===== src/rtl/exu_pkg.sv =====
// Shared definitions for the execution-unit issuer: op-select bit positions,
// writeback exception codes and the issuer FSM state encoding.
package exu_pkg;
    localparam int SIG_W     = 20;

    localparam int OP_MUL    = 0;
    localparam int OP_MULH   = 1;
    localparam int OP_MULHSU = 2;
    localparam int OP_MULHU  = 3;
    localparam int OP_DIV    = 4;
    localparam int OP_DIVU   = 5;
    localparam int OP_REM    = 6;
    localparam int OP_REMU   = 7;
    localparam int OP_FADD   = 8;
    localparam int OP_FSUB   = 9;
    localparam int OP_FMUL   = 10;
    localparam int OP_FDIV   = 11;
    localparam int OP_FSQRT  = 12;
    localparam int OP_FMIN   = 13;
    localparam int OP_FMAX   = 14;
    localparam int OP_FSGNJ  = 15;
    localparam int OP_FSGNJN = 16;
    localparam int OP_LAST   = OP_FSGNJN;

    localparam logic [2:0] EXC_NONE    = 3'd0;
    localparam logic [2:0] EXC_ILLEGAL = 3'd6;
    localparam logic [2:0] EXC_TIMEOUT = 3'd7;

    typedef enum logic [2:0] {
        S_IDLE,
        S_ISSUE,
        S_WAIT,
        S_DRAIN,
        S_RESP
    } state_t;
endpackage


===== src/rtl/exu_sig_check.sv =====
// Op-select legality: exactly one defined op bit set, reserved bits clear.
module exu_sig_check
    import exu_pkg::*;
(
    input  logic [SIG_W-1:0] i_sig,
    output logic             o_legal
);
    localparam int OW = OP_LAST + 1;

    logic [OW-1:0] w_ops;
    logic          w_rsvd_clr;
    logic          w_one_hot;

    assign w_ops      = i_sig[OW-1:0];
    assign w_rsvd_clr = (i_sig[SIG_W-1:OW] == '0);
    // clearing the lowest set bit leaves nothing only for a single set bit
    assign w_one_hot  = (w_ops != '0) && ((w_ops & (w_ops - OW'(1))) == '0);
    assign o_legal    = w_rsvd_clr && w_one_hot;
endmodule


===== src/rtl/exu_issuer.sv =====
// Single-op issuer between the core and a variable-latency execution unit,
// with illegal-op rejection, flush/drain handling and a response timeout.
module exu_issuer
    import exu_pkg::*;
#(
    parameter int TIMEOUT = 100
) (
    input  logic             clk,
    input  logic             rstn,
    input  logic             req_valid,
    output logic             req_ready,
    input  logic [SIG_W-1:0] req_sig,
    input  logic [31:0]      req_src1,
    input  logic [31:0]      req_src2,
    input  logic [5:0]       req_rd,
    input  logic             flush,
    output logic [SIG_W-1:0] ex_sig,
    output logic [31:0]      ex_src1,
    output logic [31:0]      ex_src2,
    output logic             ex_out_valid,
    input  logic [31:0]      ex_result,
    input  logic [2:0]       ex_exception,
    input  logic             ex_in_valid,
    output logic             wb_valid,
    output logic [5:0]       wb_rd,
    output logic [31:0]      wb_data,
    output logic [2:0]       wb_exception,
    output logic [7:0]       stray_cnt
);
    localparam int CW = $clog2(TIMEOUT + 1);

    state_t           r_state, w_next;
    logic [SIG_W-1:0] r_sig;
    logic [31:0]      r_src1, r_src2, r_wb_data;
    logic [5:0]       r_rd, r_wb_rd;
    logic [2:0]       r_wb_exc;
    logic [CW-1:0]    r_cnt;
    logic [7:0]       r_stray;

    logic             w_legal, w_accept, w_timeout;
    logic             w_cnt_clr, w_cnt_inc, w_wb_load, w_stray;
    logic [31:0]      w_wb_data;
    logic [2:0]       w_wb_exc;
    logic [5:0]       w_wb_rd;

    exu_sig_check u_sig_check (
        .i_sig   (req_sig),
        .o_legal (w_legal)
    );

    assign w_timeout    = (r_cnt >= CW'(TIMEOUT - 1));
    assign ex_sig       = r_sig;
    assign ex_src1      = r_src1;
    assign ex_src2      = r_src2;
    assign wb_rd        = r_wb_rd;
    assign wb_data      = r_wb_data;
    assign wb_exception = r_wb_exc;
    assign stray_cnt    = r_stray;

    always_ff @(posedge clk) begin
        if (!rstn) r_state <= S_IDLE;
        else       r_state <= w_next;
    end

    always_comb begin
        w_next       = r_state;
        w_accept     = 1'b0;
        w_cnt_clr    = 1'b0;
        w_cnt_inc    = 1'b0;
        w_wb_load    = 1'b0;
        w_wb_data    = '0;
        w_wb_exc     = EXC_NONE;
        w_wb_rd      = r_rd;
        w_stray      = 1'b0;
        req_ready    = 1'b0;
        ex_out_valid = 1'b0;
        wb_valid     = 1'b0;
        case (r_state)
            S_IDLE: begin
                req_ready = !flush;
                w_stray   = ex_in_valid;
                w_accept  = req_valid && !flush;
                if (w_accept) begin
                    if (w_legal) begin
                        w_next = S_ISSUE;
                    end else begin
                        w_next    = S_RESP;
                        w_wb_load = 1'b1;
                        w_wb_exc  = EXC_ILLEGAL;
                        w_wb_rd   = req_rd;
                    end
                end
            end
            S_ISSUE: begin
                ex_out_valid = 1'b1;
                w_stray      = ex_in_valid;
                w_cnt_clr    = 1'b1;
                w_next       = flush ? S_DRAIN : S_WAIT;
            end
            S_WAIT: begin
                // a flush kills the op even when the result lands the same cycle
                if (ex_in_valid && flush) begin
                    w_next = S_IDLE;
                end else if (ex_in_valid) begin
                    w_next    = S_RESP;
                    w_wb_load = 1'b1;
                    w_wb_data = ex_result;
                    w_wb_exc  = ex_exception;
                end else if (flush) begin
                    w_next    = S_DRAIN;
                    w_cnt_inc = 1'b1;
                end else if (w_timeout) begin
                    w_next    = S_RESP;
                    w_wb_load = 1'b1;
                    w_wb_exc  = EXC_TIMEOUT;
                end else begin
                    w_cnt_inc = 1'b1;
                end
            end
            S_DRAIN: begin
                if (ex_in_valid || w_timeout) w_next = S_IDLE;
                else                          w_cnt_inc = 1'b1;
            end
            S_RESP: begin
                wb_valid = 1'b1;
                w_stray  = ex_in_valid;
                w_next   = S_IDLE;
            end
            default: w_next = S_IDLE;
        endcase
    end

    always_ff @(posedge clk) begin
        if (!rstn) begin
            r_sig     <= '0;
            r_src1    <= '0;
            r_src2    <= '0;
            r_rd      <= '0;
            r_cnt     <= '0;
            r_wb_data <= '0;
            r_wb_exc  <= EXC_NONE;
            r_wb_rd   <= '0;
            r_stray   <= '0;
        end else begin
            if (w_accept) begin
                r_sig  <= req_sig;
                r_src1 <= req_src1;
                r_src2 <= req_src2;
                r_rd   <= req_rd;
            end
            if (w_cnt_clr)      r_cnt <= '0;
            else if (w_cnt_inc) r_cnt <= r_cnt + CW'(1);
            if (w_wb_load) begin
                r_wb_data <= w_wb_data;
                r_wb_exc  <= w_wb_exc;
                r_wb_rd   <= w_wb_rd;
            end
            if (w_stray && (r_stray != 8'hFF)) r_stray <= r_stray + 8'd1;
        end
    end
endmodule


===== config.mk =====
export PLATFORM = ihp-sg13g2
export DESIGN_NAME = exu_issuer
export DESIGN_NICKNAME = d
export VERILOG_FILES = /design/src/rtl/exu_pkg.sv /design/src/rtl/exu_sig_check.sv /design/src/rtl/exu_issuer.sv
export SDC_FILE = /design/constraint.sdc
export NUM_CORES = 1
export LEC_CHECK = 0
export ABC_AREA = 1
export ABC_CLOCK_PERIOD_IN_PS = 2600
export BUFFER_PORTS_ARGS = -buffer_cell sg13g2_buf_2
export CORE_ASPECT_RATIO = 1.75
export CORE_MARGIN = 18
export CORE_UTILIZATION = 55
export CTS_CLUSTER_DIAMETER = 30
export DETAILED_ROUTE_END_ITERATION = 10
export PLACE_DENSITY = 0.91
export SLEW_MARGIN = 20
export SYNTH_ARGS = -nofsm -noshare
export SYNTH_HDL_FRONTEND = slang
export SYNTH_HIERARCHICAL = 1
export SYNTH_SLANG_ARGS = --single-unit

===== constraint.sdc =====
create_clock -name clk -period 2.6 [get_ports clk]
set_input_delay 0.26 -clock clk [delete_from_list [all_inputs] [get_ports clk]]
set_output_delay 0.26 -clock clk [all_outputs]
set_load 0.03 [all_outputs]

Word-level counts from Yosys, hierarchy flattened
Index checks and enable logic that the tools add are counted.
- logic and storage cells: 78
- output and inout bits: 136
- bits of input ports: 130
- flip-flop bits (word level): 149
- add/subtract/negate cells: 3
- equal/unequal tests: 8
- mux-type cells: 40
- $lt $le $gt $ge: 1
- bitwise gates (word level): 2
- reductions and logical operators: 14
- operators by type and width (kind ; number):
    $mux W32 ; 3
    $mux W3 ; 13
    $mux W6 ; 3
    $and A17 B17 Y17 ; 1
    $logic_not A17 Y1 ; 1
    $mux W1 ; 17
    $reduce_bool A17 Y1 ; 1
    $sub A17 B1 Y17 const B ; 1
    $pmux W3 S4 ; 1
    $add A8 B1 Y8 const B ; 1
    $ne A8 B8 Y1 const B ; 1
    $add A7 B1 Y7 const B ; 1
    $ge A7 B7 Y1 const B ; 1
    $eq A3 B2 Y1 const B ; 2
    $logic_not A3 Y1 ; 2
    $pmux W3 S2 ; 1
    $logic_and A1 B1 Y1 ; 5
    $ne A5 B5 Y1 const B ; 1
    $ne A2 B2 Y1 const B ; 2
    $pmux W1 S2 ; 2
    $eq A3 B1 Y1 const B ; 1
    $eq A3 B3 Y1 const B ; 1
    $reduce_and A3 Y1 ; 1
    $reduce_or A3 Y1 ; 1
    4 further kinds ; 4

Depth between registers and ports, before layout
Gate-level depths: netlist of the first run.
- depth after elaboration: 8
- mapped depth: 17
- gate-level depth less buffers: 16

Cells and area by module
The synthesis of the first run kept the hierarchy.
- by module, submodules not included (module ; cells each ; area an instance (µm²) ; seq. area each (µm²) ; instances):
    exu_issuer ; 743 ; 12287.1 ; 7299.3 ; 1
    exu_sig_check ; 57 ; 444.5 ; 0.0 ; 1

Least setup slack after synthesis of the first run
No wires, ideal clock.
- kind: input-to-reg
- from: input req_sig[1]
- to: register r_wb_data[22] (netlist: wb_data[22])
- cell stages on the path: 13
- path slack: 1000 ps
- data required time: 2474 ps
- arrival: 1474 ps
- cell sequence: nor2_2 > nand4_1 > nor3_2 > nand3_1 > nor3_2 > inv_2 > o21ai_1 > nor2b_1 > nor2_2 > inv_4 > buf_2 > nand3_1 > a21oi_1
- word-level cells in the longest chain between the ends: 8
- RTL lines (element ; RTL line ; text):
    start, declared ; exu_issuer.sv:12 ; input logic [SIG_W-1:0] req_sig,
    $sub A17 B1 Y17 ; exu_sig_check.sv:17 ; assign w_one_hot = (w_ops != '0) && ((w_ops & (w_ops - OW'(1))) == '0);
    $and A17 B17 Y17 ; exu_sig_check.sv:17 ;
    $logic_not A17 Y1 ; exu_sig_check.sv:17 ;
    $logic_and A1 B1 Y1 * ; exu_sig_check.sv:17 ;
    $logic_and A1 B1 Y1 * ; exu_sig_check.sv:18 ; assign o_legal = w_rsvd_clr && w_one_hot;
    net w_legal ; exu_issuer.sv:40 ; logic w_legal, w_accept, w_timeout;
    $mux W1 * ; exu_issuer.sv:84 ; if (w_legal) begin
    $mux W1 * ; exu_issuer.sv:83 ; if (w_accept) begin
    $pmux W1 S2 * ; exu_issuer.sv:78 ; case (r_state)
    end signal, assigned ; exu_issuer.sv:154 ; r_wb_data <= w_wb_data;
    end, declared ; exu_issuer.sv:34 ; logic [31:0] r_src1, r_src2, r_wb_data;
The timed path passes the listed nets; every way through them passes the cells marked *.
A chain may end at the register's enable or synchronous reset.

Worst setup path in the final report of the first run
- from: register r_state[2]
- to: register r_src2[1] (netlist: ex_src2[1])
- word-level cells in the longest chain between the ends: 2
- RTL lines (element ; RTL line ; text):
    start, declared ; exu_issuer.sv:32 ; state_t r_state, w_next;
    start signal, assigned ; exu_issuer.sv:62 ; else r_state <= w_next;
    $logic_not A3 Y1 ; exu_issuer.sv:78 ;
    $mux W1 ; exu_issuer.sv:78 ;
    end signal, assigned ; exu_issuer.sv:148 ; r_src2 <= req_src2;
    end, declared ; exu_issuer.sv:34 ;
No other way between the ends.

==> impl_metrics.ini, run 1 <==
[critical_path]
critPathSlowestCell = sg13g2_nand2_1
path_max_fanout = 8
start_kind = flip-flop
timing.critical_path.slowest_cell_delay_ns = 0.25
rr_endpoint = ex_src2[1]$_SDFFE_PN0P_
timing.critical_path.cells = nor3_2 -> nand2_1 -> buf_2 -> buf_1 -> buf_1 -> buf_1 -> buf_1 -> o21ai_1 -> a21oi_1
worstSetupEndpoint = ex_src2[1]$_SDFFE_PN0P_
critical_path_required_ns = 2.83
worstRegToRegCells = 9
critical-path-top-cell-by-count = sg13g2_buf_1
crit_arrival_ns = 2.14
timing_worst_setup_path_type = flip-flop to flip-flop
worstSetupStartpoint = r_state[2]$_SDFFE_PN0P_
setup.worst_path.end_class = flip-flop
reg2reg_setup_slack_ns = 0.69
r2r_start = r_state[2]$_SDFFE_PN0P_

[clocking]
clk_path_buf_depth = 3
tritoncts = done
cts_root_buf = sg13g2_buf_8
cts.repair.resized = 0
clk_latency_ns = 0.36
hold_buffers = 0
cts.reportedPaths.clkPinSlew_ns = 0.03
tritoncts.num_buffers = 49
post-cts-setup-buffers = 0
ctsHtreeMaxLevel = 5
cts.sink_count = 149

[synth]
syn_avg_cell_area_um2 = 15.9
synthDominantAreaCellType = sg13g2_dfrbpq_1
syn_area_mm2 = 0.0127
ys_seq_elements = 149
count_of_mapped_cells_out_of_synthesis = 800
seq_area_frac_synth = 0.573
synth_cell_type_count = 26
ys.warnings.count = 4
synth_top_area_frac = 0.573
post_synth_main_area_contributors = sg13g2_dfrbpq_1 57%, sg13g2_a21oi_1 11%, sg13g2_o21ai_1 6.9%, sg13g2_nand2_1 5.4%, sg13g2_inv_1 4.9%

[drt]
remaining_drcs = 0
detailedRoute.firstPassIterationCount = 5
final_antenna_net_count = 0
via_per_inst = 5.43
avgRoutedWirePerCell_um = 25.5
vias = 7011
metal4_wirelength_mm = 1.85
routed_wl_mm = 33.0
drtIter0Drc = 469
detail_route.wirelength.metal2_mm = 18.5
route.metal3.wl_mm = 12.6

[placed_design]
hpwlAfterDp_mm = 25.3
globalplace.congestion = 0.540
numPortBuffers = 265

[die]
rows = 53
num_tap_cells = 0
die_height_um = 237
floorplan.initialDensity = 0.554
die_area_mm2 = 0.0358
number_of_ports_placed_on_the_die_boundary = 266
die_x_um = 151
core_area_mm2 = 0.0230

[cells_and_area]
most_common_cell_after_layout_fill_and_taps_aside = sg13g2_buf_2
layout_common_cells = 266 x sg13g2_buf_2, 150 x sg13g2_a21oi_1, 149 x sg13g2_dfrbpq_1, 149 x sg13g2_tiehi, 125 x sg13g2_inv_1
antennaDiodeCount = 0
multi_input_area_mm2 = 0.00425
share_of_final_layout_standard_cells_stronger_than_drive_strength_1 = 0.257
area_delta_synth_final_pct = 39.5
number_of_fillers_in_the_final_layout = 986
final_nets = 1412
register_area_mm2 = 0.00730

[power_and_ir_drop]
p_per_area_mw_per_mm2 = 379
post-layout-total-power_w = 0.00672
internal_power_w = 0.00539
power_leakage_nw = 453
p_sw_w = 0.00134
seq_pwr_share = 0.502
sw_frac_of_total = 0.199
clock_power_share = 0.394
max-vdd-ir-drop_uv = 9080
share_comb_of_total_power = 0.103

[timing]
fin_worst_skew_ns = 0.00696
pins_over_their_fanout_limit = 1
final-setup-viol-count = 0
fmax_mhz = 523
fin_setup_tns_ns = 0
grt_setup_unrepaired = false
slew_limit_fails = 0
worst_slew_margin_rel = 0.867
final_min_period_over_clock_period = 0.735
shortest_period_the_worst_path_allows_ns = 1.91
worst_slew_pin_slew_ns = 0.332
report.final.hold_viol_count = 0

[grt]
grt_antenna_before_repair = 0
first_global_vias = 6905
grt_pass1_wl_mm = 49.5
grt_max_degree = 17
grt_usage = 0.123
grt_total_ovfl = 0

[status]
status = complete, but fails checks
violated_checks = fanout limit

[worst_hold_path]
hold_crit_class = input port to flip-flop
timing.hold.worst_path_depth = 3

[job]
maxCapViolations = 0
routing by layer:
metal	track usage	share of wire	vias to the layer above
Metal5	0	0	-
Metal4	0.00704	0.056	0
Metal3	0.162	0.38	266
Metal2	0.343	0.56	3180
Metal1	-	-	3565
worst min path at each step:
stage | slack [ns] | to | from
6_report | 0.08 | wb_data[29]$_SDFFE_PN0P_ | ex_result[29]
5_1_grt | 0.05 | wb_data[5]$_SDFFE_PN0P_ | ex_result[5]
4_1_cts | 0.06 | wb_data[29]$_SDFFE_PN0P_ | ex_result[29]
3_5_place_dp | 0.28 | ex_src1[26]$_SDFFE_PN0P_ | ex_src1[26]$_SDFFE_PN0P_
3_3_place_gp | 0.27 | ex_src1[8]$_SDFFE_PN0P_ | ex_src1[8]$_SDFFE_PN0P_
2_1_floorplan | 0.27 | r_rd[0]$_SDFFE_PN0P_ | r_rd[0]$_SDFFE_PN0P_
registers in the layout, indices dropped and copies added (netlist names):
register and cells:
ex_src2 32, wb_data 32, r_cnt 7, r_rd 6, stray_cnt 8, ex_src1 32
wb_exception 3, r_state 3, ex_sig 20, wb_rd 6
synthesized netlist by cell type:
cell type / number
sg13g2_a21oi_1: 150
sg13g2_and2_1: 3
sg13g2_and3_1: 1
sg13g2_buf_1: 36
sg13g2_buf_2: 6
sg13g2_buf_4: 3
sg13g2_buf_8: 7
sg13g2_dfrbpq_1: 149
sg13g2_inv_1: 114
sg13g2_inv_2: 3
sg13g2_inv_4: 1
sg13g2_nand2_1: 94
sg13g2_nand2_2: 6
sg13g2_nand2b_1: 6
sg13g2_nand3_1: 54
sg13g2_nand3b_1: 6
sg13g2_nand4_1: 4
sg13g2_nor2_1: 26
sg13g2_nor2_2: 3
sg13g2_nor2b_1: 13
sg13g2_nor3_1: 7
sg13g2_nor3_2: 4
sg13g2_o21ai_1: 97
sg13g2_tiehi: 1
sg13g2_xnor2_1: 4
sg13g2_xor2_1: 2
per-stage QoR:
stage          cell area, um2  utilization  hold slack (ns)  cells  worst slack, ns
6_report                17800        0.773           0.0771   1291            0.688
5_1_grt                 17800        0.773           0.0506   1291            0.541
4_1_cts                 17800        0.773           0.0557   1291            0.708
3_5_place_dp            16200        0.705            0.278   1231            0.455
3_3_place_gp            16200        0.705            0.273   1231            0.557
2_1_floorplan           13800            -            0.269    948             1.00
layout make-up:
type | instances | share of cell area
Clock inverter | 11 | 0.00337
Sequential cell | 149 | 0.411
Clock buffer | 49 | 0.0847
Multi-Input combinational cell | 480 | 0.239
Inverter | 118 | 0.0368
Timing Repair Buffer | 335 | 0.164
Tie cell | 149 | 0.0609
critical path, delay by kind of cell, from the launching register on:
family                 cells  cell delay (ns)
buffers and inverters      5             0.83
AND/OR/NAND/NOR            2             0.42
AO/OA/AOI/OAI              2             0.29
flip-flops                 1             0.24
cells by family (layout without fill, tap and decap cells):
logic type / Yosys count / in the layout / share of synthesized area
AO/OA/AOI/OAI: 247 / 247 / 0.176
AND/OR/NAND/NOR: 227 / 227 / 0.151
flip-flops: 149 / 149 / 0.573
buffers and inverters: 170 / 513 / 0.0925
other: 1 / 149 / 0.000570
XOR/XNOR: 6 / 6 / 0.00684
power groups by stage:
stage	Sequential, W	Clock, W	Combinational [W]
6_report	0.00337	0.00265	0.000695
5_1_grt	0.00338	0.00277	0.000760
4_1_cts	0.00337	0.00266	0.000689
3_5_place_dp	0.00340	0	0.000675
3_3_place_gp	0.00339	0	0.000656
2_1_floorplan	0.00352	0	0.000268
(Power assumes the default switching activity.)
==> run 2, diff against run 1 <==
--- a/config.mk
+++ b/config.mk
@@ -6,14 +6,14 @@
 export NUM_CORES = 1
 export LEC_CHECK = 0
 export ABC_AREA = 1
-export ABC_CLOCK_PERIOD_IN_PS = 2600
+export ABC_CLOCK_PERIOD_IN_PS = 1800
 export BUFFER_PORTS_ARGS = -buffer_cell sg13g2_buf_2
 export CORE_ASPECT_RATIO = 1.75
 export CORE_MARGIN = 18
-export CORE_UTILIZATION = 55
+export CORE_UTILIZATION = 51
 export CTS_CLUSTER_DIAMETER = 30
 export DETAILED_ROUTE_END_ITERATION = 10
-export PLACE_DENSITY = 0.91
+export PLACE_DENSITY = 0.86
 export SLEW_MARGIN = 20
 export SYNTH_ARGS = -nofsm -noshare
 export SYNTH_HDL_FRONTEND = slang
==> constraint.sdc (replaced) <==
create_clock -name clk -period 1.8 [get_ports clk]
set_input_delay 0.18 -clock clk [delete_from_list [all_inputs] [get_ports clk]]
set_output_delay 0.18 -clock clk [all_outputs]
set_load 0.03 [all_outputs]
==> run 2 against run 1 <==
  * The run still ends with fanout limit unresolved
  * Largest cell class unchanged
  * Final cell count grew 3.6%
  * Clock skew is 0.0011 ns lower
  * Global-route usage shrank 0.56 points
  * Count of clock-buffer cells in the layout did not move
==> impl_metrics.ini, run 2 (synthesis gave the netlist of run 1 again) <==
[die]
floorplan.initialDensity = 0.514
die_x_um = 155
num_tap_cells = 0
die_height_um = 245
rows = 55
number_of_ports_placed_on_the_die_boundary = 266
die_area_mm2 = 0.0381
core_area_mm2 = 0.0247

[power_and_ir_drop]
post-layout-total-power_w = 0.00977
power_leakage_nw = 539
seq_pwr_share = 0.498
share_comb_of_total_power = 0.110
max-vdd-ir-drop_uv = 10200
clock_power_share = 0.392
p_per_area_mw_per_mm2 = 528
p_sw_w = 0.00193
internal_power_w = 0.00784
sw_frac_of_total = 0.198

[clocking]
clk_latency_ns = 0.37
cts.sink_count = 149
clk_path_buf_depth = 3
ctsHtreeMaxLevel = 5
tritoncts = done
tritoncts.num_buffers = 49
cts.reportedPaths.clkPinSlew_ns = 0.03
cts_root_buf = sg13g2_buf_8

[placed_design]
numPortBuffers = 265
hpwlAfterDp_mm = 24.4
detailed_place.area_mm2 = 0.0164
numPlacedInstances = 1248
globalplace.congestion = 0.543

[timing]
final_min_period_over_clock_period = 0.849
final-setup-viol-count = 0
fin_worst_skew_ns = 0.00582
worst_hold_slack_ns = 0.0218
shortest_period_the_worst_path_allows_ns = 1.53
fin_setup_tns_ns = 0
fmax_mhz = 654
worst_slew_pin_slew_ns = 0.297
grt_setup_unrepaired = false
report.final.hold_viol_count = 0
slew_limit_fails = 0
pins_over_their_fanout_limit = 1
worst_slew_margin_rel = 0.882

[status]
status = complete, but fails checks
violated_checks = fanout limit

[grt]
grt_total_ovfl = 0
grt_antenna_before_repair = 0
grt_pass1_wl_mm = 50.5
grt_max_degree = 17
first_global_vias = 6992
grt_usage = 0.118

[cells_and_area]
most_common_cell_after_layout_fill_and_taps_aside = sg13g2_buf_2
area_delta_synth_final_pct = 45.2
antennaDiodeCount = 0
number_of_fillers_in_the_final_layout = 1037
layout_common_cells = 271 x sg13g2_buf_2, 150 x sg13g2_a21oi_1, 149 x sg13g2_dfrbpq_1, 149 x sg13g2_tiehi, 125 x sg13g2_inv_1
share_of_final_layout_standard_cells_stronger_than_drive_strength_1 = 0.256
fin_area_mm2 = 0.0185
final_cells = 1338
final_nets = 1459

[critical_path]
start_kind = flip-flop
r2r_start = r_state[2]$_SDFFE_PN0P_
path_max_fanout = 7
worstSetupStartpoint = r_state[2]$_SDFFE_PN0P_
timing_worst_setup_path_type = flip-flop to flip-flop
setup.worst_path.end_class = flip-flop
critPathSlowestCell = sg13g2_dfrbpq_1
critPathTopFamily = buffers and inverters
timing.critical_path.slowest_cell_delay_ns = 0.24
timing.critical_path.cells = nor3_2 -> nand2_1 -> buf_2 -> buf_1 -> buf_2 -> buf_1 -> o21ai_1 -> a21oi_1
cp_num_buf_inv = 4
worstRegToRegCells = 8
cp.depth = 8
critical_path_required_ns = 2.04
crit_arrival_ns = 1.77

[worst_hold_path]
timing.hold.worst_path_depth = 3
timing.hold.worst.start = req_src1[26]
hold_crit_class = input port to flip-flop

[drt]
final_antenna_net_count = 0
routed_wl_mm = 33.3
detailedRoute.firstPassIterationCount = 5
avgRoutedWirePerCell_um = 24.9
remaining_drcs = 0
drtIter0Drc = 552
vias = 7252
via_per_inst = 5.42

[job]
maxCapViolations = 0
run 2: worst register-to-register path, stage delays in order, from the launching register on:
cell,delay [ns]
sg13g2_dfrbpq_1,0.24
sg13g2_nor3_2,0.17
sg13g2_nand2_1,0.24
sg13g2_buf_2,0.18
sg13g2_buf_1,0.14
sg13g2_buf_2,0.13
sg13g2_buf_1,0.14
sg13g2_o21ai_1,0.12
sg13g2_a21oi_1,0.06
run 2: metal layers:
layer | global-route usage | vias to the layer above | part of all wire | wire length, um
Metal1 | - | 3658 | - | -
Metal2 | 0.315 | 3296 | 0.53 | 17800
Metal3 | 0.163 | 298 | 0.40 | 13300
Metal4 | 0.00885 | 0 | 0.066 | 2210
Metal5 | 0 | - | 0 | 0
run 2: final cells by class:
cell class                      count  area, um2  area share
Sequential cell                   149       7300       0.395
Multi-Input combinational cell    480       4250       0.230
Timing Repair Buffer              382       3650       0.197
Clock buffer                       49       1500      0.0813
Tie cell                          149       1080      0.0585
Inverter                          118        653      0.0353
Clock inverter                     11       59.9     0.00324
run 2: stage by stage:
step | setup WS [ns] | util
3_5_place_dp | -0.0243 | 0.664
3_3_place_gp | 0.0510 | 0.664
4_1_cts | 0.275 | 0.747
2_1_floorplan | 0.280 | -
5_1_grt | 0.134 | 0.747
6_report | 0.271 | 0.747
run 2: worst paths after layout:
check / endpoint / slack, ns
min reg2reg: ex_sig[12]$_SDFFE_PN0P_ / 0.28
min: ex_src1[26]$_SDFFE_PN0P_ / 0.02
max: ex_src1[8]$_SDFFE_PN0P_ / 0.27
max reg2reg: ex_src1[8]$_SDFFE_PN0P_ / 0.27
run 2: repair_timing:
| item | 4_1_cts | 5_1_grt |
|---|---|---|
| endpoints found under the hold margin | 30 | 0 |
| endpoints found under the setup margin | 0 | 0 |
| setup buffers | 0 | 0 |
| resized for setup | 0 | 0 |
| hold buffers | 30 | 0 |
run 2: power by group through the flow:
stage	clock network, W	logic [W]	registers, W
finish	0.00383	0.00107	0.00487
global route	0.00401	0.00117	0.00489
CTS	0.00384	0.00106	0.00487
detailed placement	0	0.00100	0.00490
global placement	0	0.000983	0.00489
floorplan	0	0.000387	0.00509
